$ cat src/rtl/idma_desc_submit_pkg.sv
// Shared types and constants for the iDMA descriptor submit arbiter.
// Holds the FSM encoding, the channel-ID width helper and the DESC_ADDR register offset.
package idma_desc_submit_pkg;

    typedef enum logic {
        IDLE  = 1'b0,
        WRITE = 1'b1
    } state_e;

    localparam logic [63:0] DESC_ADDR_OFFSET = 64'h0;

    function automatic int unsigned id_width(input int unsigned n);
        return (n > 1) ? $clog2(n) : 1;
    endfunction

endpackage

$ cat src/rtl/idma_desc_submit_arb_if.sv
// Channel-side submit handshake plus the frontend reg-bus port of the submit arbiter.
// slave is the arbiter's view; master is the view of whatever drives the channels and the reg bus.
interface idma_desc_submit_arb_if #(
    parameter int unsigned NumChan   = 4,
    parameter int unsigned AddrWidth = 64,
    parameter int unsigned DataWidth = 64
);
    logic [NumChan-1:0]           chan_valid_i;
    logic [NumChan*AddrWidth-1:0] chan_addr_i;
    logic [NumChan-1:0]           chan_ready_o;
    logic [NumChan-1:0]           chan_done_o;
    logic [NumChan-1:0]           chan_err_o;

    logic [AddrWidth-1:0]   reg_addr_o;
    logic                   reg_write_o;
    logic [DataWidth-1:0]   reg_wdata_o;
    logic [DataWidth/8-1:0] reg_wstrb_o;
    logic                   reg_valid_o;
    logic                   reg_ready_i;
    logic                   reg_error_i;

    modport slave (
        input  chan_valid_i, chan_addr_i, reg_ready_i, reg_error_i,
        output chan_ready_o, chan_done_o, chan_err_o,
               reg_addr_o, reg_write_o, reg_wdata_o, reg_wstrb_o, reg_valid_o
    );

    modport master (
        output chan_valid_i, chan_addr_i, reg_ready_i, reg_error_i,
        input  chan_ready_o, chan_done_o, chan_err_o,
               reg_addr_o, reg_write_o, reg_wdata_o, reg_wstrb_o, reg_valid_o
    );

endinterface

$ cat src/rtl/idma_desc_submit_id_fifo.sv
// In-order FIFO of channel IDs for chains in flight; head is readable combinationally.
// Push into a full FIFO is accepted only together with a pop; pop on empty is ignored.
module idma_desc_submit_id_fifo #(
    parameter int unsigned Depth = 4,
    parameter int unsigned Width = 2
) (
    input  logic                       clk,
    input  logic                       rst,
    input  logic                       push,
    input  logic [Width-1:0]           push_dat,
    input  logic                       pop,
    output logic [Width-1:0]           head_dat,
    output logic                       full,
    output logic                       empty,
    output logic [$clog2(Depth+1)-1:0] count
);
    localparam int unsigned CntW = $clog2(Depth + 1);
    localparam int unsigned PtrW = (Depth > 1) ? $clog2(Depth) : 1;

    logic [Width-1:0] mem [Depth];
    logic [PtrW-1:0]  wptr;
    logic [PtrW-1:0]  rptr;
    logic             push_ok;
    logic             pop_ok;

    assign full     = (count == CntW'(Depth));
    assign empty    = (count == '0);
    assign pop_ok   = pop & ~empty;
    // The pop frees the slot this push lands in, so full only blocks a lone push.
    assign push_ok  = push & (~full | pop_ok);
    assign head_dat = mem[rptr];

    always_ff @(posedge clk) begin
        if (push_ok) begin
            mem[wptr] <= push_dat;
        end
    end

    always_ff @(posedge clk) begin
        if (rst) begin
            wptr  <= '0;
            rptr  <= '0;
            count <= '0;
        end else begin
            if (push_ok) begin
                wptr <= (wptr == PtrW'(Depth - 1)) ? '0 : wptr + PtrW'(1);
            end
            if (pop_ok) begin
                rptr <= (rptr == PtrW'(Depth - 1)) ? '0 : rptr + PtrW'(1);
            end
            count <= count + CntW'(push_ok) - CntW'(pop_ok);
        end
    end

endmodule

$ cat src/rtl/idma_desc_submit_arb.sv
// Round-robin arbiter feeding chain heads from NumChan requesters into the desc64 DESC_ADDR register.
// Grant one cycle after valid, held on the reg bus until reg_ready_i; stops granting while MaxOutstanding chains are in flight.
module idma_desc_submit_arb
    import idma_desc_submit_pkg::*;
#(
    parameter int unsigned          NumChan        = 4,
    parameter int unsigned          AddrWidth      = 64,
    parameter int unsigned          DataWidth      = 64,
    parameter int unsigned          MaxOutstanding = 4,
    parameter logic [AddrWidth-1:0] DescAddrOffset = AddrWidth'(DESC_ADDR_OFFSET)
) (
    input  logic                                clk_i,
    input  logic                                rst_i,
    idma_desc_submit_arb_if.slave               bus,
    input  logic                                dma_done_i,
    output logic                                busy_o,
    output logic [$clog2(MaxOutstanding+1)-1:0] outstanding_o,
    output logic                                spurious_done_o
);
    localparam int unsigned IdW  = id_width(NumChan);
    localparam int unsigned CntW = $clog2(MaxOutstanding + 1);

    state_e               state_q;
    state_e               state_d;
    logic [IdW-1:0]       rr_q;
    logic [IdW-1:0]       grant_q;
    logic [AddrWidth-1:0] addr_q;

    logic                 pick_vld;
    logic [IdW-1:0]       pick_idx;
    logic [AddrWidth-1:0] pick_addr;
    logic [IdW:0]         scan_sum;
    logic [IdW-1:0]       scan_idx;

    logic                 fire;
    logic                 grant_ok;
    logic                 fifo_push;
    logic                 fifo_pop;
    logic                 fifo_full;
    logic                 fifo_empty;
    logic [IdW-1:0]       fifo_head;
    logic [CntW-1:0]      fifo_count;

    // First requesting channel at or after the round-robin pointer.
    always_comb begin
        pick_vld = 1'b0;
        pick_idx = '0;
        scan_sum = '0;
        scan_idx = '0;
        for (int k = 0; k < NumChan; k++) begin
            scan_sum = {1'b0, rr_q} + (IdW + 1)'(k);
            if (scan_sum >= (IdW + 1)'(NumChan)) begin
                scan_sum = scan_sum - (IdW + 1)'(NumChan);
            end
            scan_idx = scan_sum[IdW-1:0];
            if (!pick_vld && bus.chan_valid_i[scan_idx]) begin
                pick_vld = 1'b1;
                pick_idx = scan_idx;
            end
        end
    end

    always_comb begin
        pick_addr = '0;
        for (int k = 0; k < NumChan; k++) begin
            if (pick_idx == IdW'(k)) begin
                pick_addr = bus.chan_addr_i[k*AddrWidth +: AddrWidth];
            end
        end
    end

    assign fifo_pop  = dma_done_i & ~fifo_empty;
    assign fire      = (state_q == WRITE) & bus.reg_ready_i;
    assign fifo_push = fire & ~bus.reg_error_i;
    // A completion in the same cycle frees a slot, so a full tracker may still grant.
    assign grant_ok  = pick_vld & (~fifo_full | fifo_pop);

    always_ff @(posedge clk_i) begin
        if (rst_i) begin
            state_q <= IDLE;
        end else begin
            state_q <= state_d;
        end
    end

    always_comb begin
        state_d = state_q;
        case (state_q)
            IDLE:  if (grant_ok) state_d = WRITE;
            WRITE: if (bus.reg_ready_i) state_d = IDLE;
        endcase
    end

    always_comb begin
        bus.reg_valid_o  = 1'b0;
        bus.reg_write_o  = 1'b0;
        bus.reg_addr_o   = '0;
        bus.reg_wdata_o  = '0;
        bus.reg_wstrb_o  = '0;
        bus.chan_ready_o = '0;
        bus.chan_err_o   = '0;
        bus.chan_done_o  = '0;
        if (state_q == WRITE) begin
            bus.reg_valid_o = 1'b1;
            bus.reg_write_o = 1'b1;
            bus.reg_addr_o  = DescAddrOffset;
            bus.reg_wdata_o = DataWidth'(addr_q);
            bus.reg_wstrb_o = '1;
            if (bus.reg_ready_i) begin
                bus.chan_ready_o[grant_q] = 1'b1;
                bus.chan_err_o[grant_q]   = bus.reg_error_i;
            end
        end
        if (fifo_pop) begin
            bus.chan_done_o[fifo_head] = 1'b1;
        end
    end

    always_ff @(posedge clk_i) begin
        if (rst_i) begin
            rr_q    <= '0;
            grant_q <= '0;
            addr_q  <= '0;
        end else begin
            if ((state_q == IDLE) && grant_ok) begin
                grant_q <= pick_idx;
                addr_q  <= pick_addr;
            end
            if (fire) begin
                rr_q <= (grant_q == IdW'(NumChan - 1)) ? '0 : grant_q + IdW'(1);
            end
        end
    end

    idma_desc_submit_id_fifo #(
        .Depth (MaxOutstanding),
        .Width (IdW)
    ) u_id_fifo (
        .clk      (clk_i),
        .rst      (rst_i),
        .push     (fifo_push),
        .push_dat (grant_q),
        .pop      (fifo_pop),
        .head_dat (fifo_head),
        .full     (fifo_full),
        .empty    (fifo_empty),
        .count    (fifo_count)
    );

    assign busy_o          = (state_q != IDLE) | ~fifo_empty;
    assign outstanding_o   = fifo_count;
    assign spurious_done_o = dma_done_i & fifo_empty;

endmodule

$ cat src/flat_wrapper.sv
// flat-port wrapper written by rule: the top's interface ports become plain ports
module idma_desc_submit_arb_flat import idma_desc_submit_pkg::*;
#(
    parameter int unsigned          NumChan        = 4,
    parameter int unsigned          AddrWidth      = 64,
    parameter int unsigned          DataWidth      = 64,
    parameter int unsigned          MaxOutstanding = 4,
    parameter logic [AddrWidth-1:0] DescAddrOffset = AddrWidth'(DESC_ADDR_OFFSET)
)
  (clk_i, rst_i, dma_done_i, busy_o, outstanding_o, spurious_done_o, bus_chan_valid_i, bus_chan_addr_i, bus_reg_ready_i, bus_reg_error_i, bus_chan_ready_o, bus_chan_done_o, bus_chan_err_o, bus_reg_addr_o, bus_reg_write_o, bus_reg_wdata_o, bus_reg_wstrb_o, bus_reg_valid_o);
  idma_desc_submit_arb_if #(.NumChan(NumChan), .AddrWidth(AddrWidth), .DataWidth(DataWidth)) bus_i ();
  input  logic clk_i;
  input  logic rst_i;
  input  logic dma_done_i;
  output logic busy_o;
  output logic [$clog2(MaxOutstanding+1)-1:0] outstanding_o;
  output logic spurious_done_o;
  input wire logic [$bits(bus_i.chan_valid_i)-1:0] bus_chan_valid_i;
  input wire logic [$bits(bus_i.chan_addr_i)-1:0] bus_chan_addr_i;
  input wire logic [$bits(bus_i.reg_ready_i)-1:0] bus_reg_ready_i;
  input wire logic [$bits(bus_i.reg_error_i)-1:0] bus_reg_error_i;
  output wire logic [$bits(bus_i.chan_ready_o)-1:0] bus_chan_ready_o;
  output wire logic [$bits(bus_i.chan_done_o)-1:0] bus_chan_done_o;
  output wire logic [$bits(bus_i.chan_err_o)-1:0] bus_chan_err_o;
  output wire logic [$bits(bus_i.reg_addr_o)-1:0] bus_reg_addr_o;
  output wire logic [$bits(bus_i.reg_write_o)-1:0] bus_reg_write_o;
  output wire logic [$bits(bus_i.reg_wdata_o)-1:0] bus_reg_wdata_o;
  output wire logic [$bits(bus_i.reg_wstrb_o)-1:0] bus_reg_wstrb_o;
  output wire logic [$bits(bus_i.reg_valid_o)-1:0] bus_reg_valid_o;
  assign bus_i.chan_valid_i = bus_chan_valid_i;
  assign bus_i.chan_addr_i = bus_chan_addr_i;
  assign bus_i.reg_ready_i = bus_reg_ready_i;
  assign bus_i.reg_error_i = bus_reg_error_i;
  assign bus_chan_ready_o = bus_i.chan_ready_o;
  assign bus_chan_done_o = bus_i.chan_done_o;
  assign bus_chan_err_o = bus_i.chan_err_o;
  assign bus_reg_addr_o = bus_i.reg_addr_o;
  assign bus_reg_write_o = bus_i.reg_write_o;
  assign bus_reg_wdata_o = bus_i.reg_wdata_o;
  assign bus_reg_wstrb_o = bus_i.reg_wstrb_o;
  assign bus_reg_valid_o = bus_i.reg_valid_o;
  idma_desc_submit_arb #(.NumChan(NumChan), .AddrWidth(AddrWidth), .DataWidth(DataWidth), .MaxOutstanding(MaxOutstanding), .DescAddrOffset(DescAddrOffset)) u_core (.clk_i(clk_i), .rst_i(rst_i), .bus(bus_i), .dma_done_i(dma_done_i), .busy_o(busy_o), .outstanding_o(outstanding_o), .spurious_done_o(spurious_done_o));
endmodule
$ cat config.mk
export PLATFORM = asap7
export DESIGN_NAME = idma_desc_submit_arb_flat
export DESIGN_NICKNAME = d
export VERILOG_FILES = /design/src/rtl/idma_desc_submit_pkg.sv /design/src/rtl/idma_desc_submit_arb_if.sv /design/src/rtl/idma_desc_submit_id_fifo.sv /design/src/rtl/idma_desc_submit_arb.sv /design/src/flat_wrapper.sv
export SDC_FILE = /design/constraint.sdc
export NUM_CORES = 1
export LEC_CHECK = 0
export BUFFER_PORTS_ARGS = -buffer_cell BUFx2_ASAP7_75t_R
export CORE_ASPECT_RATIO = 0.75
export CORE_UTILIZATION = 30
export CORNER = BC
export DETAILED_ROUTE_END_ITERATION = 6
export SLEW_MARGIN = 10
export SYNTH_ARGS = -nofsm -noshare
export SYNTH_HDL_FRONTEND = slang
export SYNTH_HIERARCHICAL = 1
export SYNTH_MINIMUM_KEEP_SIZE = 0
export SYNTH_SLANG_ARGS = --single-unit
export TNS_END_PERCENT = 10
$ cat constraint.sdc
# times in ps, capacitances in fF
create_clock -name clk_i -period 230 [get_ports clk_i]
set_input_delay 46 -clock clk_i [delete_from_list [all_inputs] [get_ports clk_i]]
set_output_delay 46 -clock clk_i [all_outputs]
set_load 1 [all_outputs]
==> results.yml, run 1 <==
status:
  status: "finished with violations"
  violations: "negative setup slack"
critical_path:
  r2r-start: "u_core/u_id_fifo/count[1]"
  worstReg2RegEnd: "u_core/addr_q[43]"
  rrSetupSlack_ps: 4
  r2r_cells: 7
  crit_slowest_cell: "DFFHQNx2"
  slowest_delay_ps: 56
  path_max_fanout: 8
  start_kind: "flop"
  crit_arrival_ps: 209
  path_buf_inv: 2
  crit_required_ps: 184
  crit_chain: "NAND2x1 > OA211x2 > AO21x2 > OR4x1 > INVx1 > BUFx3"
  worstSetupEndpointType: "primary output"
  worstSetupPathType: "reg -> out"
  crit_family: "flip-flops"
run:
  drv_cap: 0
finish:
  fin_cells: 1265
  num_antenna_cells: 0
  postLayoutCoreUtil_pct: 39.7
  area_growth_pct: 30.3
  nets: 1410
  multi_input_area_um2: 62.7
  fill_cells: 1615
  ff_latch_area_um2: 25.1
  final_layout_size_suffix_gt1_share_pct: 49.7
synthesis:
  ys_seq_elements: 86
  syn_inst: 801
  synth_ff_type: "DFFHQNx1"
  postSynthAreaPerCell_um2: 0.126
  synth_commonest_cells: "143 x AND3x1, 138 x BUFx2, 86 x DFFHQNx1, 79 x NOR2x1, 68 x AOI21x1"
  netlist_area_um2: 101
  synthTopCellsByArea: "DFFHQNx1 25%, OA31x2 14%, AND3x1 12%"
  synth_most_common_cell: "AND3x1"
  ys_async_sr_fraction_pct: 0
  synth_top_cell_by_area: "DFFHQNx1"
  synth_warnings: 34
  yosysSeqAreaShare_pct: 24.8
  synth_top_area_share_pct: 24.8
  post_synth_num_cell_types: 37
worst_hold_path:
  min_path_cells: 3
  min_from: "bus_chan_addr_i[240]"
  holdPathEnd: "u_core/addr_q[48]"
  hp-class: "in -> reg"
die:
  die_width_um: 23.2
  start_util_pct: 30.5
  placementRows: 58
  core-area_um2: 331
  ios: 420
  die-area_um2: 415
  chipHeight_um: 17.9
sta:
  max_slew_margin_pct: 71.6
  fin_ws_ps: -25.0
  finalHoldViolations: 0
  setup-violations-final: 7
  finalMaxSlewViolations: 0
  tightestPinTransition_ps: 91.0
  timing.final.crit_share_pct: 111
  skew_ps: 4.81
  rsz0062_at_grt: "yes"
  setup_tns_ps: -88.6
  max_freq_mhz: 3920
  period_needed_ps: 255
cts:
  cts_tree: "done"
  root_buffer: "BUFx4"
  clock_latency_ps: 51
  clockBufferDepth: 2
  clock-sinks: 86
  cts.reportedPaths.clkPinSlew_ps: 23
  h-tree-depth: 3
  cts_buffers: 9
routing:
  firstDrtPassIters: 4
  via_count: 9049
  m2Wirelength_um: 1260
  vias_per_cell: 7.15
  drc: 0
  wl_m4_um: 467
  wire_per_inst_um: 2.65
  postRouteAntennaNets: 0
  m3_wirelength_um: 1340
  wirelength_um: 3360
  first_iter_violations: 213
place:
  dpl.cell_count: 1245
  dp_slack_ps: 1.85
  dpl.hpwl_um: 2650
  portBuffers: 355
  place_congestion: 0.576
global_route:
  gr-usage-all-layers_pct: 9.38
  grt_max_degree: 34
  grt_pass1_vias: 8823
  grt_pass1_wl_um: 4830
  overflow: 0
pwr:
  clock_power_share_pct: 19.9
  max-vdd-ir-drop_mv: 3.63
  swShare_pct: 34.8
  power_frac_seq_pct: 38.8
  switchingPower_mw: 0.660
  p_int_mw: 1.23
  powerDensity_mw_per_mm2: 14400
  power.total_mw: 1.89
  leakagePower_nw: 74.6
  combPwrFrac_pct: 41.3
## cell families after synthesis
| group | Yosys count | synth area share [%] |
|---|---|---|
| AO/OA/AOI/OAI | 238 | 35.6 |
| XOR/XNOR | 6 | 0.966 |
| adder cells (fa/ha/maj) | 1 | 0.202 |
| buffers and inverters | 188 | 13.6 |
| flip-flops | 86 | 24.8 |
| other | 1 | 0.0433 |
| AND/OR/NAND/NOR | 281 | 24.8 |
## power groups by stage
stage / combinational, mW / clock [mW] / sequential [mW]
finish: 0.783 / 0.377 / 0.734
global route: 0.819 / 0.403 / 0.739
CTS: 0.785 / 0.388 / 0.735
detailed placement: 0.765 / 0 / 0.756
global placement: 0.763 / 0 / 0.755
floorplan: 0.575 / 0 / 0.747
## sequential cells by signal (all words and copies together) (netlist names), named ones only
register,flops
u_core/u_id_fifo/count,3
u_core/addr_q,64
u_core/rr_q,2
u_core/grant_q,2
u_core/u_id_fifo/mem,8
u_core/u_id_fifo/rptr,2
u_core/state_q,1
u_core/u_id_fifo/wptr,2
## cell usage in the layout (no fill, tap or decap), types with 4 or more instances in the layout
cell type / synthesis / final
BUFx2: 138 / 345
OA211x2: 10 / 10
BUFx4: 0 / 9
BUFx6f: 7 / 24
OR3x1: 5 / 4
INVx1: 26 / 24
DFFHQNx1: 86 / 83
AO21x1: 15 / 13
BUFx3: 13 / 58
AO221x1: 65 / 64
OA31x2: 64 / 64
NOR2x1: 79 / 76
AND2x2: 16 / 15
AND3x1: 143 / 141
TIELOx1: 1 / 64
NAND2x1: 12 / 12
OA21x2: 8 / 8
AND4x1: 16 / 16
AOI21x1: 68 / 68
## timing repair
action                                 in CTS  in global routing
hold buffers                                0                  0
setup buffers                               2                  0
pin swaps                                   8                  3
setup endpoints to repair                  77                 44
gates resized for setup                    26                  5
endpoints found under the hold margin       0                  0
gates cloned                                2                  0
## layer usage
metal,global-route usage [%],share of wire (%),vias to the layer above
M1,-,-,3475
M2,20.5,38,4608
M3,15.7,40,692
M4,5.73,14,258
M5,4.77,8.7,8
M6,0,0,8
M7,0,0,-
## how the worst max path moves through the flow
stage	startpoint	slack [ps]	end	depth (start not counted)
CTS	flop	-29	bus_chan_done_o[0]	6
detailed placement	bus_reg_ready_i	2	u_core/u_id_fifo/count[2]	8
finish	flop	-25	bus_chan_done_o[0]	6
global route	flop	-34	bus_chan_done_o[0]	6
global placement	bus_reg_ready_i	1	u_core/u_id_fifo/count[2]	8
floorplan	u_core/u_id_fifo/count[1]	-14	u_core/u_id_fifo/count[2]	10
## cell type report
cell class                 count  share of cell area (%)
clock buffer                  13                    1.11
clock inverter                 3                   0.388
inverter                      27                   0.930
multi-input combinational    526                    47.6
sequential                    86                    19.1
tap                          116                    2.57
tie                           64                    2.13
timing repair buffer         430                    26.2
## per-stage QoR
stage	hold slack, ps	area (µm²)
final	17.5	132
after global routing	13.4	132
after CTS	13.3	132
after detailed placement	45.0	128
after global placement	45.0	128
after floorplan	41.2	104
## worst register-to-register path: cells and delay by family (launching register included)
family	cells	stage delay [ps]
flip-flops	1	46
AO/OA/AOI/OAI	3	61
AND/OR/NAND/NOR	3	85
buffers and inverters	1	32
Power figures use the tool's default switching activity.
==> inputs of run 2 (changes only) <==
--- a/config.mk
+++ b/config.mk
@@ -6,7 +6,6 @@
 export NUM_CORES = 1
 export LEC_CHECK = 0
 export BUFFER_PORTS_ARGS = -buffer_cell BUFx2_ASAP7_75t_R
-export CORE_ASPECT_RATIO = 0.75
 export CORE_UTILIZATION = 30
 export CORNER = BC
 export DETAILED_ROUTE_END_ITERATION = 6
==> run 2 against run 1 <==
Against the previous run: the run still ends with negative setup slack unresolved; sequential power about the same; final area up 1.8%; critical path type unchanged; maximum frequency up 0.67%; largest power group unchanged; via count up 0.83%; largest cell class unchanged; clock-buffer cell count up 2; critical endpoint unchanged; first-iteration DRC count down 9.4%; core utilization up 0.74 points; cell count up 1.4%; total power up 15%; global-route usage up 0.20 points; clock power up 71%.
==> results.yml, run 2 (same netlist as run 1, synthesis figures left out) <==
global_route:
  grt_pass1_vias: 8945
  gr-usage-all-layers_pct: 9.57
  grt_pass1_wl_um: 4850
  overflow: 0
  grt_max_degree: 41
pwr:
  power.total_mw: 2.17
  leakagePower_nw: 76.9
  max-vdd-ir-drop_mv: 4.58
  powerDensity_mw_per_mm2: 16200
critical_path:
  worstSetupEndpointType: "primary output"
  start_kind: "flop"
  crit_arrival_ps: 207
  crit_required_ps: 184
  worstSetupPathType: "reg -> out"
  path_max_fanout: 8
finish:
  final_common_cell: "BUFx2"
  multi_input_area_um2: 62.6
  nets: 1410
  top_register: "u_core/addr_q"
  fin_cells: 1283
  largest_register_ffs: 64
  layout_common_cells: "342 x BUFx2, 141 x AND3x1, 83 x DFFHQNx1, 78 x NOR2x1, 68 x AOI21x1"
  final_layout_size_suffix_gt1_share_pct: 49.6
  fill_cells: 1689
  reg.largest.list: "u_core/addr_q: 64 flops, u_core/u_id_fifo/mem: 8 flops, u_core/u_id_fifo/count: 3 flops"
  ff_latch_area_um2: 25.1
  num_antenna_cells: 0
  area_growth_pct: 32.6
sta:
  setup-violations-final: 22
  setup_tns_ps: -141
  timing.final.crit_share_pct: 110
  finalHoldViolations: 0
  skew_ps: 3.30
  max_slew_margin_pct: 68.5
  period_needed_ps: 253
  fin_ws_ps: -23.3
  tightestPinTransition_ps: 101
  finalMaxSlewViolations: 0
  rsz0062_at_grt: "yes"
  max_freq_mhz: 3950
routing:
  wirelength_um: 3370
  via_count: 9124
  wire_per_inst_um: 2.63
  first_iter_violations: 193
  vias_per_cell: 7.11
  postRouteAntennaNets: 0
  drc: 0
  firstDrtPassIters: 4
die:
  die_width_um: 20.4
  start_util_pct: 30.5
  core-area_um2: 331
  ios: 420
  die-area_um2: 414
  placementRows: 67
  chipHeight_um: 20.4
place:
  dpl.hpwl_um: 2660
  dpl.cell_count: 1260
  portBuffers: 355
  place_congestion: 0.575
status:
  violations: "negative setup slack"
  status: "finished with violations"
worst_hold_path:
  hp-class: "in -> reg"
cts:
  cts_tree: "done"
  cts_buffers: 9
  clock-sinks: 86
  root_buffer: "BUFx4"
  cts_hold_buf: 0
  clock_latency_ps: 51
  clockBufferDepth: 2
  h-tree-depth: 3
  cts.reportedPaths.clkPinSlew_ps: 22
run:
  drv_cap: 0
run 2: path summary, 6_finish.rpt:
path	from	end	slack, ps	cells past startpoint
worst min-delay path	bus_chan_addr_i[196]	u_core/addr_q[4]	17	3
worst max register to register	u_core/state_q	u_core/u_id_fifo/count[2]	-1	9
worst min register to register	u_core/u_id_fifo/mem[0][0]	u_core/u_id_fifo/mem[0][0]	46	2
worst max-delay path	flop	bus_chan_done_o[0]	-23	6
run 2: metal layers:
layer,routed length [µm],global-route usage (%)
M6,0,0
M7,0,0
M3,1470,17.8
M5,303,4.96
M4,435,5.56
M2,1170,19.0
run 2: power by group:
group / internal (mW) / total [mW] / switching [mW]
sequential: 0.669 / 0.734 / 0.0652
clock: 0.414 / 0.643 / 0.229
combinational: 0.416 / 0.795 / 0.379
total: 1.50 / 2.17 / 0.673
run 2: what timing repair did:
| item | in CTS | in global routing |
|---|---|---|
| gates cloned | 1 | 0 |
| endpoints found under the setup margin | 76 | 95 |
| pin swaps | 5 | 3 |
| setup buffers | 2 | 4 |
| gates resized for setup | 23 | 13 |
run 2: layout make-up:
class | instances | share of cell area, %
tap | 134 | 2.92
timing repair buffer | 430 | 26.0
tie | 64 | 2.09
clock buffer | 15 | 2.49
inverter | 27 | 0.925
sequential | 86 | 18.7
multi-input combinational | 526 | 46.7
clock inverter | 1 | 0.0762
run 2: through the flow:
step / instance area (µm²) / hold WS, ps / worst slack [ps] / util (%)
final: 134 / 17.2 / -23.3 / 40.5
after global routing: 134 / 12.8 / -33.6 / 40.5
after CTS: 133 / 13.9 / -27.0 / 40.2
after detailed placement: 129 / 45.3 / -0.320 / 38.9
after global placement: 129 / 45.4 / 0.0327 / 38.9
after floorplan: 104 / 41.2 / -14.3 / -
run 2: worst max-delay path, stage by stage (launching register included):
cell      delay (ps)
DFFHQNx2          56
NAND2x1            8
OA211x2           25
AO21x2            21
OR4x1             27
INVx1              7
BUFx3             12
